===== src/rtl/wb_master_bridge_if.sv =====
// Command/response channels and Wishbone B4 classic initiator bus.
// master: the bridge side; slave: the command source and bus target side.
interface wb_master_bridge_if;
  logic        cmd_valid_i;
  logic        cmd_ready_o;
  logic        cmd_we_i;
  logic [31:0] cmd_adr_i;
  logic [31:0] cmd_dat_i;
  logic [3:0]  cmd_sel_i;
  logic        rsp_valid_o;
  logic        rsp_ready_i;
  logic [31:0] rsp_dat_o;
  logic        rsp_err_o;
  logic        wbm_cyc_o;
  logic        wbm_stb_o;
  logic        wbm_we_o;
  logic [3:0]  wbm_sel_o;
  logic [31:0] wbm_adr_o;
  logic [31:0] wbm_dat_o;
  logic        wbm_ack_i;
  logic [31:0] wbm_dat_i;

  modport master (
    input  cmd_valid_i, cmd_we_i, cmd_adr_i,
    input  cmd_dat_i, cmd_sel_i, rsp_ready_i,
    input  wbm_ack_i, wbm_dat_i,
    output cmd_ready_o, rsp_valid_o, rsp_dat_o,
    output rsp_err_o, wbm_cyc_o, wbm_stb_o,
    output wbm_we_o, wbm_sel_o, wbm_adr_o,
    output wbm_dat_o
  );

  modport slave (
    output cmd_valid_i, cmd_we_i, cmd_adr_i,
    output cmd_dat_i, cmd_sel_i, rsp_ready_i,
    output wbm_ack_i, wbm_dat_i,
    input  cmd_ready_o, rsp_valid_o, rsp_dat_o,
    input  rsp_err_o, wbm_cyc_o, wbm_stb_o,
    input  wbm_we_o, wbm_sel_o, wbm_adr_o,
    input  wbm_dat_o
  );
endinterface


===== src/rtl/wb_master_bridge.sv =====
// Wishbone B4 classic initiator: one command in, one bus cycle, one response out.
// Define WB_MASTER_TIMEOUT_EN to build the stb timeout counter and error path.
module wb_master_bridge #(
  parameter int TIMEOUT_CYCLES = 255
) (
  input logic            wb_clk_i,
  input logic            wb_rst_i,
  wb_master_bridge_if.master wb
);

  typedef enum logic [1:0] {
    IDLE,
    BUS,
    RESP
  } state_t;

  state_t      state;
  state_t      state_d;
  logic        accept;
  logic        ack_hit;
  logic        tmo_hit;
  logic        tmo_fire;
  logic        cyc;
  logic        stb;
  logic        we;
  logic [31:0] adr;
  logic [31:0] dat;
  logic [3:0]  sel;
  logic [31:0] rdat;
  logic        err;

  if (TIMEOUT_CYCLES < 1 || TIMEOUT_CYCLES > 65535) begin : g_bad_tmo
    $error("TIMEOUT_CYCLES must be 1..65535");
  end

  // State register; reset returns to IDLE and drops any pending response.
  always_ff @(posedge wb_clk_i or posedge wb_rst_i) begin
    if (wb_rst_i) state <= IDLE;
    else          state <= state_d;
  end

  // Next state and one-cycle strobes; ack beats a timeout on the same edge.
  always_comb begin
    state_d  = state;
    accept   = 1'b0;
    ack_hit  = 1'b0;
    tmo_fire = 1'b0;
    unique case (state)
      IDLE: begin
        if (wb.cmd_valid_i) begin
          accept  = 1'b1;
          state_d = BUS;
        end
      end
      BUS: begin
        if (wb.wbm_ack_i) begin
          ack_hit = 1'b1;
          state_d = RESP;
        end else if (tmo_hit) begin
          tmo_fire = 1'b1;
          state_d  = RESP;
        end
      end
      RESP: begin
        if (wb.rsp_ready_i) state_d = IDLE;
      end
      default: state_d = IDLE;
    endcase
  end

  // Bus output registers and captured read data.
  always_ff @(posedge wb_clk_i or posedge wb_rst_i) begin
    if (wb_rst_i) begin
      cyc  <= 1'b0;
      stb  <= 1'b0;
      we   <= 1'b0;
      adr  <= '0;
      dat  <= '0;
      sel  <= '0;
      rdat <= '0;
    end else begin
      if (accept) begin
        cyc <= 1'b1;
        stb <= 1'b1;
        we  <= wb.cmd_we_i;
        adr <= wb.cmd_adr_i;
        dat <= wb.cmd_dat_i;
        sel <= wb.cmd_sel_i;
      end
      if (ack_hit || tmo_fire) begin
        cyc  <= 1'b0;
        stb  <= 1'b0;
        we   <= 1'b0;
        rdat <= (ack_hit && !we) ? wb.wbm_dat_i : '0;
      end
    end
  end

`ifdef WB_MASTER_TIMEOUT_EN
  localparam int CW = $clog2(TIMEOUT_CYCLES + 1);
  localparam logic [CW-1:0] TMAX = CW'(TIMEOUT_CYCLES - 1);

  logic [CW-1:0] cnt;

  assign tmo_hit = (cnt == TMAX);

  // Counts stb cycles without ack; stops at TMAX so it never wraps.
  always_ff @(posedge wb_clk_i or posedge wb_rst_i) begin
    if (wb_rst_i)
      cnt <= '0;
    else if (accept)
      cnt <= '0;
    else if (state == BUS && !wb.wbm_ack_i && !tmo_hit)
      cnt <= cnt + 1'b1;
  end

  // Error flag for the response being produced.
  always_ff @(posedge wb_clk_i or posedge wb_rst_i) begin
    if (wb_rst_i)                 err <= 1'b0;
    else if (ack_hit || tmo_fire) err <= tmo_fire;
  end
`else
  assign tmo_hit = 1'b0;
  assign err     = 1'b0;
`endif

  assign wb.cmd_ready_o = (state == IDLE) && !wb_rst_i;
  assign wb.rsp_valid_o = (state == RESP);
  assign wb.rsp_dat_o   = rdat;
  assign wb.rsp_err_o   = err;
  assign wb.wbm_cyc_o   = cyc;
  assign wb.wbm_stb_o   = stb;
  assign wb.wbm_we_o    = we;
  assign wb.wbm_sel_o   = sel;
  assign wb.wbm_adr_o   = adr;
  assign wb.wbm_dat_o   = dat;

endmodule


===== src/flat_wrapper.sv =====
// flat-port wrapper written by rule: the top's interface ports become plain ports
module wb_master_bridge_flat 
#(
  parameter int TIMEOUT_CYCLES = 255
)
  (wb_clk_i, wb_rst_i, wb_cmd_valid_i, wb_cmd_we_i, wb_cmd_adr_i, wb_cmd_dat_i, wb_cmd_sel_i, wb_rsp_ready_i, wb_wbm_ack_i, wb_wbm_dat_i, wb_cmd_ready_o, wb_rsp_valid_o, wb_rsp_dat_o, wb_rsp_err_o, wb_wbm_cyc_o, wb_wbm_stb_o, wb_wbm_we_o, wb_wbm_sel_o, wb_wbm_adr_o, wb_wbm_dat_o);
  wb_master_bridge_if wb_i ();
  input logic wb_clk_i;
  input logic wb_rst_i;
  input wire logic [$bits(wb_i.cmd_valid_i)-1:0] wb_cmd_valid_i;
  input wire logic [$bits(wb_i.cmd_we_i)-1:0] wb_cmd_we_i;
  input wire logic [$bits(wb_i.cmd_adr_i)-1:0] wb_cmd_adr_i;
  input wire logic [$bits(wb_i.cmd_dat_i)-1:0] wb_cmd_dat_i;
  input wire logic [$bits(wb_i.cmd_sel_i)-1:0] wb_cmd_sel_i;
  input wire logic [$bits(wb_i.rsp_ready_i)-1:0] wb_rsp_ready_i;
  input wire logic [$bits(wb_i.wbm_ack_i)-1:0] wb_wbm_ack_i;
  input wire logic [$bits(wb_i.wbm_dat_i)-1:0] wb_wbm_dat_i;
  output wire logic [$bits(wb_i.cmd_ready_o)-1:0] wb_cmd_ready_o;
  output wire logic [$bits(wb_i.rsp_valid_o)-1:0] wb_rsp_valid_o;
  output wire logic [$bits(wb_i.rsp_dat_o)-1:0] wb_rsp_dat_o;
  output wire logic [$bits(wb_i.rsp_err_o)-1:0] wb_rsp_err_o;
  output wire logic [$bits(wb_i.wbm_cyc_o)-1:0] wb_wbm_cyc_o;
  output wire logic [$bits(wb_i.wbm_stb_o)-1:0] wb_wbm_stb_o;
  output wire logic [$bits(wb_i.wbm_we_o)-1:0] wb_wbm_we_o;
  output wire logic [$bits(wb_i.wbm_sel_o)-1:0] wb_wbm_sel_o;
  output wire logic [$bits(wb_i.wbm_adr_o)-1:0] wb_wbm_adr_o;
  output wire logic [$bits(wb_i.wbm_dat_o)-1:0] wb_wbm_dat_o;
  assign wb_i.cmd_valid_i = wb_cmd_valid_i;
  assign wb_i.cmd_we_i = wb_cmd_we_i;
  assign wb_i.cmd_adr_i = wb_cmd_adr_i;
  assign wb_i.cmd_dat_i = wb_cmd_dat_i;
  assign wb_i.cmd_sel_i = wb_cmd_sel_i;
  assign wb_i.rsp_ready_i = wb_rsp_ready_i;
  assign wb_i.wbm_ack_i = wb_wbm_ack_i;
  assign wb_i.wbm_dat_i = wb_wbm_dat_i;
  assign wb_cmd_ready_o = wb_i.cmd_ready_o;
  assign wb_rsp_valid_o = wb_i.rsp_valid_o;
  assign wb_rsp_dat_o = wb_i.rsp_dat_o;
  assign wb_rsp_err_o = wb_i.rsp_err_o;
  assign wb_wbm_cyc_o = wb_i.wbm_cyc_o;
  assign wb_wbm_stb_o = wb_i.wbm_stb_o;
  assign wb_wbm_we_o = wb_i.wbm_we_o;
  assign wb_wbm_sel_o = wb_i.wbm_sel_o;
  assign wb_wbm_adr_o = wb_i.wbm_adr_o;
  assign wb_wbm_dat_o = wb_i.wbm_dat_o;
  wb_master_bridge #(.TIMEOUT_CYCLES(TIMEOUT_CYCLES)) u_core (.wb_clk_i(wb_clk_i), .wb_rst_i(wb_rst_i), .wb(wb_i));
endmodule

===== config.mk =====
export PLATFORM = asap7
export DESIGN_NAME = wb_master_bridge_flat
export DESIGN_NICKNAME = d
export VERILOG_FILES = /design/src/rtl/wb_master_bridge_if.sv /design/src/rtl/wb_master_bridge.sv /design/src/flat_wrapper.sv
export SDC_FILE = /design/constraint.sdc
export NUM_CORES = 1
export LEC_CHECK = 0
export ABC_AREA = 1
export BUFFER_PORTS_ARGS = -buffer_cell BUFx3_ASAP7_75t_R
export CAP_MARGIN = 10
export CORE_AREA = 1 1 18.1 18.3
export CORNER = BC
export DETAILED_ROUTE_END_ITERATION = 7
export DIE_AREA = 0 0 19.1 19.3
export GPL_ROUTABILITY_DRIVEN = 0
export PLACE_DENSITY_LB_ADDON = 0.15
export SETUP_SLACK_MARGIN = 50.0
export SLEW_MARGIN = 30
export SYNTH_ARGS = -nofsm -noshare
export SYNTH_HDL_FRONTEND = slang
export SYNTH_SLANG_ARGS = --single-unit

===== constraint.sdc =====
# times in ps, capacitances in fF
create_clock -name wb_clk_i -period 600 [get_ports wb_clk_i]
set_input_delay 60 -clock wb_clk_i [delete_from_list [all_inputs] [get_ports wb_clk_i]]
set_output_delay 60 -clock wb_clk_i [all_outputs]
set_load 10 [all_outputs]

==> Word level (Yosys, flattened, before mapping) <==
Cells that the tools add are included.
{ "totals": {"in_bits": 106, "output_inout_bits": 106, "regBits": 104} }
{ "classes": {"n_eq_ne": 5, "n_reduce_logical": 7, "n_mux": 13} }
{ "ops": {"columns": ["cell", "n"], "rows": [
  ["32-bit 2-to-1 mux", 1],
  ["1-bit 2-to-1 mux", 8],
  ["2-bit 2-to-1 mux", 3],
  ["2-bit inequality test (second input constant)", 3],
  ["2-bit one-hot mux with 3 select lines", 1],
  ["3-bit AND reduction", 1],
  ["2-bit by 1-bit equality test with 1-bit output (second input constant)", 1],
  ["2-bit equality test (second input constant)", 1],
  ["1-bit logical AND", 2],
  ["1-bit logical NOT", 2],
  ["2-bit logical NOT", 1],
  ["2-bit nonzero test", 1]
]} }

==> Logic depth before layout (Yosys ltp) <==
Gate-level depths: netlist of run 1.
{ "logic_depth": {"word_depth": 4, "depth_mapped": 6} }

==> Least setup slack after synthesis of run 1 <==
OpenSTA, ideal clock, no wires.
{ "synth_path": {"path_kind": "in2out", "startpoint": "input port wb_rst_i", "endpoint": "output port wb_cmd_ready_o", "path_buffers": 0, "stages": 2, "required_time_ps": 540.0, "slack_ps": 174.4, "t_arrival_ps": 365.6, "cell_sequence": "INVx1 AND3x1"} }
{ "synth_via": {"elab_chain_cells": 2} }
{ "synth_rtl": {"columns": ["element", "line_no", "text"], "rows": [
  ["start: declaration", "flat_wrapper.sv:9", "input logic wb_rst_i;"],
  ["1-bit logical NOT (no line)", null, null],
  ["1-bit logical AND", "wb_master_bridge.sv:127", "assign wb.cmd_ready_o = (state == IDLE) && !wb_rst_i;"],
  ["end: declaration", "flat_wrapper.sv:18", "output wire logic [$bits(wb_i.cmd_ready_o)-1:0] wb_cmd_ready_o;"]
]} }
Every way passes these cells.

==> Final worst setup path of run 1 <==
{ "layout_path": {"startpoint": "register u_core.state[1]", "endpoint": "register u_core.dat[5] (netlist: u_core.wb.wbm_dat_o[5])"} }
{ "layout_via": {"elab_chain_cells": 2} }
{ "layout_rtl": {"columns": ["element", "line_no", "text"], "rows": [
  ["start: declaration", "wb_master_bridge.sv:17", "state_t state;"],
  ["start signal: assignment", "wb_master_bridge.sv:39", "else state <= state_d;"],
  ["2-bit logical NOT", "wb_master_bridge.sv:48", "unique case (state)"],
  ["1-bit 2-to-1 mux", "wb_master_bridge.sv:48", null],
  ["end signal: assignment", "wb_master_bridge.sv:87", "dat <= wb.cmd_dat_i;"],
  ["end: declaration", "wb_master_bridge.sv:27", "logic [31:0] dat;"]
]} }
Every way passes these cells.
A chain may end at the register's enable or synchronous reset.

==> results.json, run 1 <==
{
  "cts_root_buffer": "BUFx4_ASAP7_75t_R",
  "tritoncts": "built",
  "mappedNetlistArea_um2": 72.0,
  "finalNonFillerCells": 919,
  "count_of_mapped_cells_out_of_synthesis": 485,
  "global_route.overflow_total": 0,
  "worstPathArrival_ps": 312,
  "hpwl_mm": 1.23,
  "cellLeakagePower_nw": 42.4,
  "rows": 63,
  "top_layer": "M5",
  "syn_avg_cell_area_um2": 0.148,
  "via_count_of_the_first_global_routing_pass": 4886,
  "synthToLayoutAreaGrowth_pct": 35.6,
  "io_buffers": 210,
  "finish.net_count": 894,
  "fp.dieW_um": 19.1,
  "final_hold_viol_count": 0,
  "post_cts_hold_buffer_count": 0,
  "first_iter_violations": 74,
  "min-delay-path-class": "input port to flip-flop",
  "worst_r2r_path_depth": 5,
  "worst-path-max-fanout": 52,
  "cp-start-kind": "flip-flop",
  "post_drt_via_cell_ratio": 5.51,
  "routed-wl-m3_um": 685,
  "clock_pin_slew_worst_setup_and_hold_paths_ps": 24,
  "first_pass_grt_wire_length_mm": 2.57,
  "power.density_cell_area_nw_per_um2": 18000,
  "synth-seq-cells": 104,
  "final_worst_path_period_need_ps": 269,
  "routedLengthm2_um": 710,
  "power.total_w": 0.00176,
  "drt-pass1-iter-count": 2,
  "synth_cell_types": 16,
  "post_route_cells_drive_above_1_share": 0.299,
  "fp.coreArea_um2": 290,
  "vias": 5060,
  "antenna_cells_inserted": 0,
  "floorplan.initialDensity": 0.248,
  "fin_setup_tns_ps": 0,
  "tightest_slew_ps": 161,
  "ctsLongestPathBuffers": 2,
  "min_path_cells": 3,
  "fin_crit_sh": 0.448,
  "slew-limit-headroom": 0.496,
  "dieArea_um2": 369,
  "timing_worst_setup_path_type": "flip-flop to flip-flop",
  "wl_per_cell_um": 1.82,
  "run_status": "finished clean",
  "numPlacedInstances": 902,
  "cts-resized-gates": 0,
  "ir_drop_uv": 4170,
  "tritoncts_num_sinks": 104,
  "ctsHtreeMaxLevel": 3,
  "postRouteWirelength_mm": 1.67,
  "yosys_warnings": 1,
  "timing.clock.skew_ps": 3.09,
  "cts_post_setup_buffers_inserted": 0,
  "grt_start_max_net_pins": 71,
  "report.final.slew_viol_count": 0,
  "gr-usage-all-layers": 0.0556,
  "postLayoutCoreUtil": 0.336,
  "fill_cells": 1528,
  "synth_sequential_area_ratio": 0.548,
  "drv.max_cap_violation_count": 0,
  "cp.required_ps": 644,
  "die_h_um": 19.3,
  "numCtsBuffers": 9,
  "detail_route.drc_violations": 0,
  "m4WireLength_um": 170,
  "rsz0062_at_grt": "false",
  "clock.fmax_mhz": 3720,
  "setup_viol": 0,
  "floorplan.io_pins": 212,
  "number_of_nets_with_antenna_violations_after_detailed_routing": 0,
  "worst_skew_pair.late_latency_ps": 50,
  "critical_path.endpoint_type": "flip-flop"
}
worst paths after layout:
path                                    startpoint                       to  slack [ps]
setup / recovery                   u_core.state[1]   u_core.wb.wbm_dat_o[5]         331
setup reg to reg                   u_core.state[1]   u_core.wb.wbm_dat_o[5]         331
min in group asynchronous                 wb_rst_i  u_core.wb.rsp_dat_o[16]          39
hold / removal                    wb_wbm_dat_i[27]  u_core.wb.rsp_dat_o[27]          16
max in group asynchronous                 wb_rst_i  u_core.wb.wbm_adr_o[21]         445
hold reg to reg            u_core.wb.wbm_adr_o[25]  u_core.wb.wbm_adr_o[25]          38
flip-flops by register name, indices dropped and copies added, names as in the netlist:
signal / count
u_core.state: 2
u_core.wb.rsp_dat_o: 32
u_core.wb.wbm_adr_o: 32
u_core.wb.wbm_cyc_o: 1
u_core.wb.wbm_dat_o: 32
u_core.wb.wbm_sel_o: 4
u_core.wb.wbm_we_o: 1
power breakdown:
group | total (W) | leakage (nW) | switching [W] | internal, W
sequential | 0.000529 | 11.8 | 0.0000851 | 0.000444
clock | 0.000146 | 1.24 | 0.0000945 | 0.0000519
combinational | 0.00108 | 29.4 | 0.000768 | 0.000312
metal layers:
layer / global-route usage / up-vias
M2: 0.131 / 2727
M5: 0.0243 / 0
M3: 0.0935 / 283
M6: 0 / 0
M4: 0.0273 / 118
M1: - / 1932
M7: 0 / -
placed cells by master, fill, tap and decap left out:
master and instances:
INVx5_ASAP7_75t_R 1, BUFx6f_ASAP7_75t_R 1, NAND2x1_ASAP7_75t_R 71, OAI21x1_ASAP7_75t_R 134
INVx2_ASAP7_75t_R 2, BUFx3_ASAP7_75t_R 214, BUFx16f_ASAP7_75t_R 1, BUFx2_ASAP7_75t_R 1
BUFx8_ASAP7_75t_R 1, BUFx4_ASAP7_75t_R 9, AND3x1_ASAP7_75t_R 1, NOR2x1_ASAP7_75t_R 2
INVx3_ASAP7_75t_R 1, DFFASRHQNx1_ASAP7_75t_R 104, AND3x4_ASAP7_75t_R 1, INVx4_ASAP7_75t_R 2
CKINVDCx5p33_ASAP7_75t_R 1, AO22x1_ASAP7_75t_R 1, NAND3x1_ASAP7_75t_R 1, AO21x2_ASAP7_75t_R 2
TIEHIx1_ASAP7_75t_R 104, TIELOx1_ASAP7_75t_R 1, INVx1_ASAP7_75t_R 137
cells in the mapped netlist:
master / count / area share
AO21x2_ASAP7_75t_R: 2 / 0.0028
NAND2x1_ASAP7_75t_R: 71 / 0.086
BUFx3_ASAP7_75t_R: 8 / 0.0097
BUFx12f_ASAP7_75t_R: 5 / 0.018
AND3x1_ASAP7_75t_R: 2 / 0.0024
TIEHIx1_ASAP7_75t_R: 1 / 0.00061
INVx2_ASAP7_75t_R: 1 / 0.00081
OAI21x1_ASAP7_75t_R: 134 / 0.22
AO22x1_ASAP7_75t_R: 1 / 0.0018
TIELOx1_ASAP7_75t_R: 1 / 0.00061
BUFx2_ASAP7_75t_R: 5 / 0.0051
INVx1_ASAP7_75t_R: 138 / 0.084
NAND3x1_ASAP7_75t_R: 1 / 0.0022
DFFASRHQNx1_ASAP7_75t_R: 104 / 0.55
BUFx6f_ASAP7_75t_R: 9 / 0.018
NOR2x1_ASAP7_75t_R: 2 / 0.0024
critical path, cell delays in order (launching register included):
cell and delay (ps):
DFFASRHQNx1_ASAP7_75t_R 60, AND3x4_ASAP7_75t_R 40, BUFx16f_ASAP7_75t_R 35, BUFx6f_ASAP7_75t_R 36
NAND2x1_ASAP7_75t_R 26, OAI21x1_ASAP7_75t_R 11
layout make-up:
| type | count | area (um2) | share of cell area |
|---|---|---|---|
| inverter | 139 | 6.11 | 0.0626 |
| tap | 126 | 3.67 | 0.0376 |
| sequential | 104 | 39.4 | 0.404 |
| clock buffer | 11 | 1.17 | 0.0119 |
| tie | 105 | 4.59 | 0.0470 |
| multi-input combinational | 213 | 22.8 | 0.234 |
| timing repair buffer | 216 | 19.2 | 0.197 |
| clock inverter | 5 | 0.671 | 0.00687 |
metrics by stage:
| step | setup WS [ps] | hold slack (ps) | area [um2] |
|---|---|---|---|
| floorplan | 174 | 36.9 | 76.5 |
| global placement | 332 | 37.8 | 95.5 |
| detailed placement | 334 | 38.1 | 95.5 |
| CTS | 338 | 12.7 | 97.3 |
| global route | 316 | 12.0 | 97.6 |
| finish | 331 | 15.7 | 97.6 |
logic make-up after synthesis:
family | synth area share
buf+inv | 0.136
compound gates | 0.222
other cells | 0.00122
flops | 0.548
simple gates | 0.0934
(Power assumes the default switching activity.)
==> inputs of run 2 (changes only) <==
ABC_AREA = 0   (was 1)
CORE_AREA = 1 1 17.6 17.8   (was 1 1 18.1 18.3)
DIE_AREA = 0 0 18.6 18.8   (was 0 0 19.1 19.3)
clock period = 250 ps   (was 600 ps; I/O delays follow)
==> results.json, run 2 <==
{
  "setup_ws_ps": 52.5,
  "worstPathArrival_ps": 235,
  "power.total_w": 0.00425,
  "final_worst_path_period_need_ps": 198,
  "critical_path_s_top_delay_family": "buffers and inverters",
  "ir_drop_uv": 13900,
  "rsz0062_at_grt": "true",
  "count_of_mapped_cells_out_of_synthesis": 461,
  "synth-seq-cells": 104,
  "grt_start_max_net_pins": 105,
  "worst_skew_pair.late_latency_ps": 49,
  "synth_top_area_share": 0.581,
  "worst-path-max-fanout": 48,
  "tritoncts_num_sinks": 104,
  "wl_per_cell_um": 1.70,
  "syn_avg_cell_area_um2": 0.147,
  "mappedNetlistArea_um2": 67.9,
  "finish.net_count": 1040,
  "run_status": "finished clean",
  "synthFlopType": "DFFASRHQNx1_ASAP7_75t_R",
  "min-delay-path-class": "input port to async pin",
  "layout_common_cells": "BUFx3_ASAP7_75t_R, BUFx2_ASAP7_75t_R, INVx1_ASAP7_75t_R",
  "power.density_cell_area_nw_per_um2": 39600,
  "critical_path.endpoint_type": "flip-flop",
  "yosysMostFrequentCell": "INVx1_ASAP7_75t_R",
  "via_count_of_the_first_global_routing_pass": 6011,
  "fin_setup_tns_ps": 0,
  "numCtsBuffers": 9,
  "complex_gate_fraction_of_the_synthesized_area": 0.155,
  "dieArea_um2": 350,
  "postLayoutCoreUtil": 0.394,
  "die_h_um": 18.8,
  "cp_max_delay_cell": "DFFASRHQNx1_ASAP7_75t_R",
  "power_switching_share": 0.492,
  "synth_comb_area_leader": "compound AO/OA/AOI/OAI gates",
  "report.final.slew_viol_count": 0,
  "first_iter_violations": 86,
  "numPlacedInstances": 870,
  "postRouteWirelength_mm": 1.81,
  "synth_sequential_area_ratio": 0.581,
  "clock_network_fraction_of_total_power": 0.078,
  "synthArstFlopShare": 1.00,
  "reg2reg_slack_ps": 52,
  "synthDominantAreaCellType": "DFFASRHQNx1_ASAP7_75t_R",
  "timing_worst_setup_path_type": "flip-flop to flip-flop",
  "ctsLongestPathBuffers": 2,
  "cell_internal_pwr_w": 0.00216,
  "antenna_cells_inserted": 0,
  "yosys_warnings": 1,
  "critical_path.most_common_cell": "BUFx3_ASAP7_75t_R",
  "post_drt_via_cell_ratio": 5.59,
  "fill_cells": 1375,
  "power.switching_w": 0.00209,
  "combinationalPowerShare": 0.627,
  "slew-limit-headroom": 0.549,
  "post_synth_xor_area_fraction": 0,
  "drv.max_cap_violation_count": 0,
  "synth.top_cells.by_count": "INVx1_ASAP7_75t_R, DFFASRHQNx1_ASAP7_75t_R, OA21x2_ASAP7_75t_R",
  "detail_route.drc_violations": 0,
  "hpwl_mm": 1.28,
  "fp.dieW_um": 18.6,
  "timing.clock.skew_ps": 3.09,
  "synth_cell_types": 18,
  "ctsHtreeMaxLevel": 3,
  "tightest_slew_ps": 144,
  "cp-start-kind": "flip-flop",
  "synthToLayoutAreaGrowth_pct": 58.1,
  "worstPathBufferInverterCount": 3,
  "fp.coreArea_um2": 272,
  "floorplan.initialDensity": 0.249,
  "setup_viol": 0,
  "synthSimpleGateAreaFrac": 0.155,
  "final_hold_viol_count": 0,
  "crit_path_cell_trace": "BUFx3 > BUFx3 > NAND3x2 > BUFx12f > OA21x2",
  "io_buffers": 210,
  "first_pass_grt_wire_length_mm": 2.91,
  "cellLeakagePower_nw": 54.3,
  "vias": 5921,
  "gr-usage-all-layers": 0.0640,
  "fin_crit_sh": 0.790,
  "reg2reg_from": "u_core.state[1]",
  "timing.rr.end": "u_core.wb.wbm_sel_o[2]",
  "post_synth_fa_ha_maj_area_fraction": 0,
  "drt-pass1-iter-count": 4,
  "cts_root_buffer": "BUFx4_ASAP7_75t_R",
  "worst_path_largest_cell_delay_ps": 48,
  "seq_power_share": 0.294,
  "ys_top_cells_by_area": "DFFASRHQNx1_ASAP7_75t_R, OA21x2_ASAP7_75t_R, NAND2x1_ASAP7_75t_R",
  "clock_pin_slew_worst_setup_and_hold_paths_ps": 22,
  "global_route.overflow_total": 0,
  "clock.fmax_mhz": 5060,
  "finalNonFillerCells": 1060,
  "cp.required_ps": 287,
  "worst_r2r_path_depth": 5,
  "number_of_nets_with_antenna_violations_after_detailed_routing": 0,
  "post_route_cells_drive_above_1_share": 0.515,
  "placement.setup.worst_slack_ps": 57.0,
  "floorplan.io_pins": 212,
  "tritoncts": "built",
  "rows": 61,
  "mostFrequentLayoutCell": "BUFx3_ASAP7_75t_R"
}
==> run 2: cell type report <==
type | count | area (um2) | area share
tie cells | 105 | 4.59 | 0.0428
inverters | 107 | 4.74 | 0.0442
multi-input cells | 215 | 21.0 | 0.196
well taps | 122 | 3.56 | 0.0331
repair buffers | 392 | 32.4 | 0.302
clock buffers | 11 | 1.17 | 0.0109
flip-flops and latches | 104 | 39.4 | 0.367
clock inverters | 4 | 0.365 | 0.00340
==> run 2: per-stage QoR <==
step | hold WS [ps] | cell area, um2
5_1_grt | 3.73 | 107
3_5_place_dp | 40.7 | 92.6
6_report | 6.56 | 107
4_1_cts | 6.79 | 107
2_1_floorplan | 29.6 | 72.4
3_3_place_gp | 40.6 | 92.6
==> run 2: kinds of logic after synthesis <==
group                  Yosys count
buffers and inverters          140
flip-flops                     104
AO/OA/AOI/OAI                  108
other                            2
AND/OR/NAND/NOR                107
==> run 2: worst max-delay path by stage <==
stage                     from                       to  depth (start not counted)
2_1_floorplan         wb_rst_i           wb_cmd_ready_o                          2
3_3_place_gp   u_core.state[1]  u_core.wb.wbm_adr_o[13]                          3
3_5_place_dp   u_core.state[1]   u_core.wb.wbm_sel_o[2]                          3
4_1_cts        u_core.state[1]           wb_cmd_ready_o                          3
5_1_grt        u_core.state[1]           wb_cmd_ready_o                          3
6_report       u_core.state[1]   u_core.wb.wbm_sel_o[2]                          5
==> run 2: per-layer routing <==
layer / GRT usage / wire length, um / vias up
M7: 0 / 0 / -
M6: 0 / 0 / 0
M5: 0.0193 / 87 / 0
M4: 0.0323 / 211 / 100
M3: 0.122 / 796 / 373
M2: 0.142 / 711 / 3155
M1: - / - / 2293
==> run 2: tightest hold or removal path, stage by stage <==
cell and delay, ps:
BUFx3_ASAP7_75t_R 11, INVx3_ASAP7_75t_R 5, BUFx6f_ASAP7_75t_R 40
==> run 2: what timing repair did <==
action                     in CTS  in global routing
hold buffers                  171                  0
pin swaps                       0                  1
setup endpoints to repair       3                 43
hold endpoints to repair      102                  0
setup buffers                   3                  1
resized for setup               0                  9
==> run 2: power by group through the flow <==
stage                     clock [W]  combinational [W]  sequential (W)
after floorplan                   0            0.00202         0.00125
after global placement            0            0.00257         0.00129
after detailed placement          0            0.00257         0.00129
after CTS                  0.000346            0.00267         0.00125
after global routing       0.000361            0.00276         0.00127
final                      0.000333            0.00267         0.00125
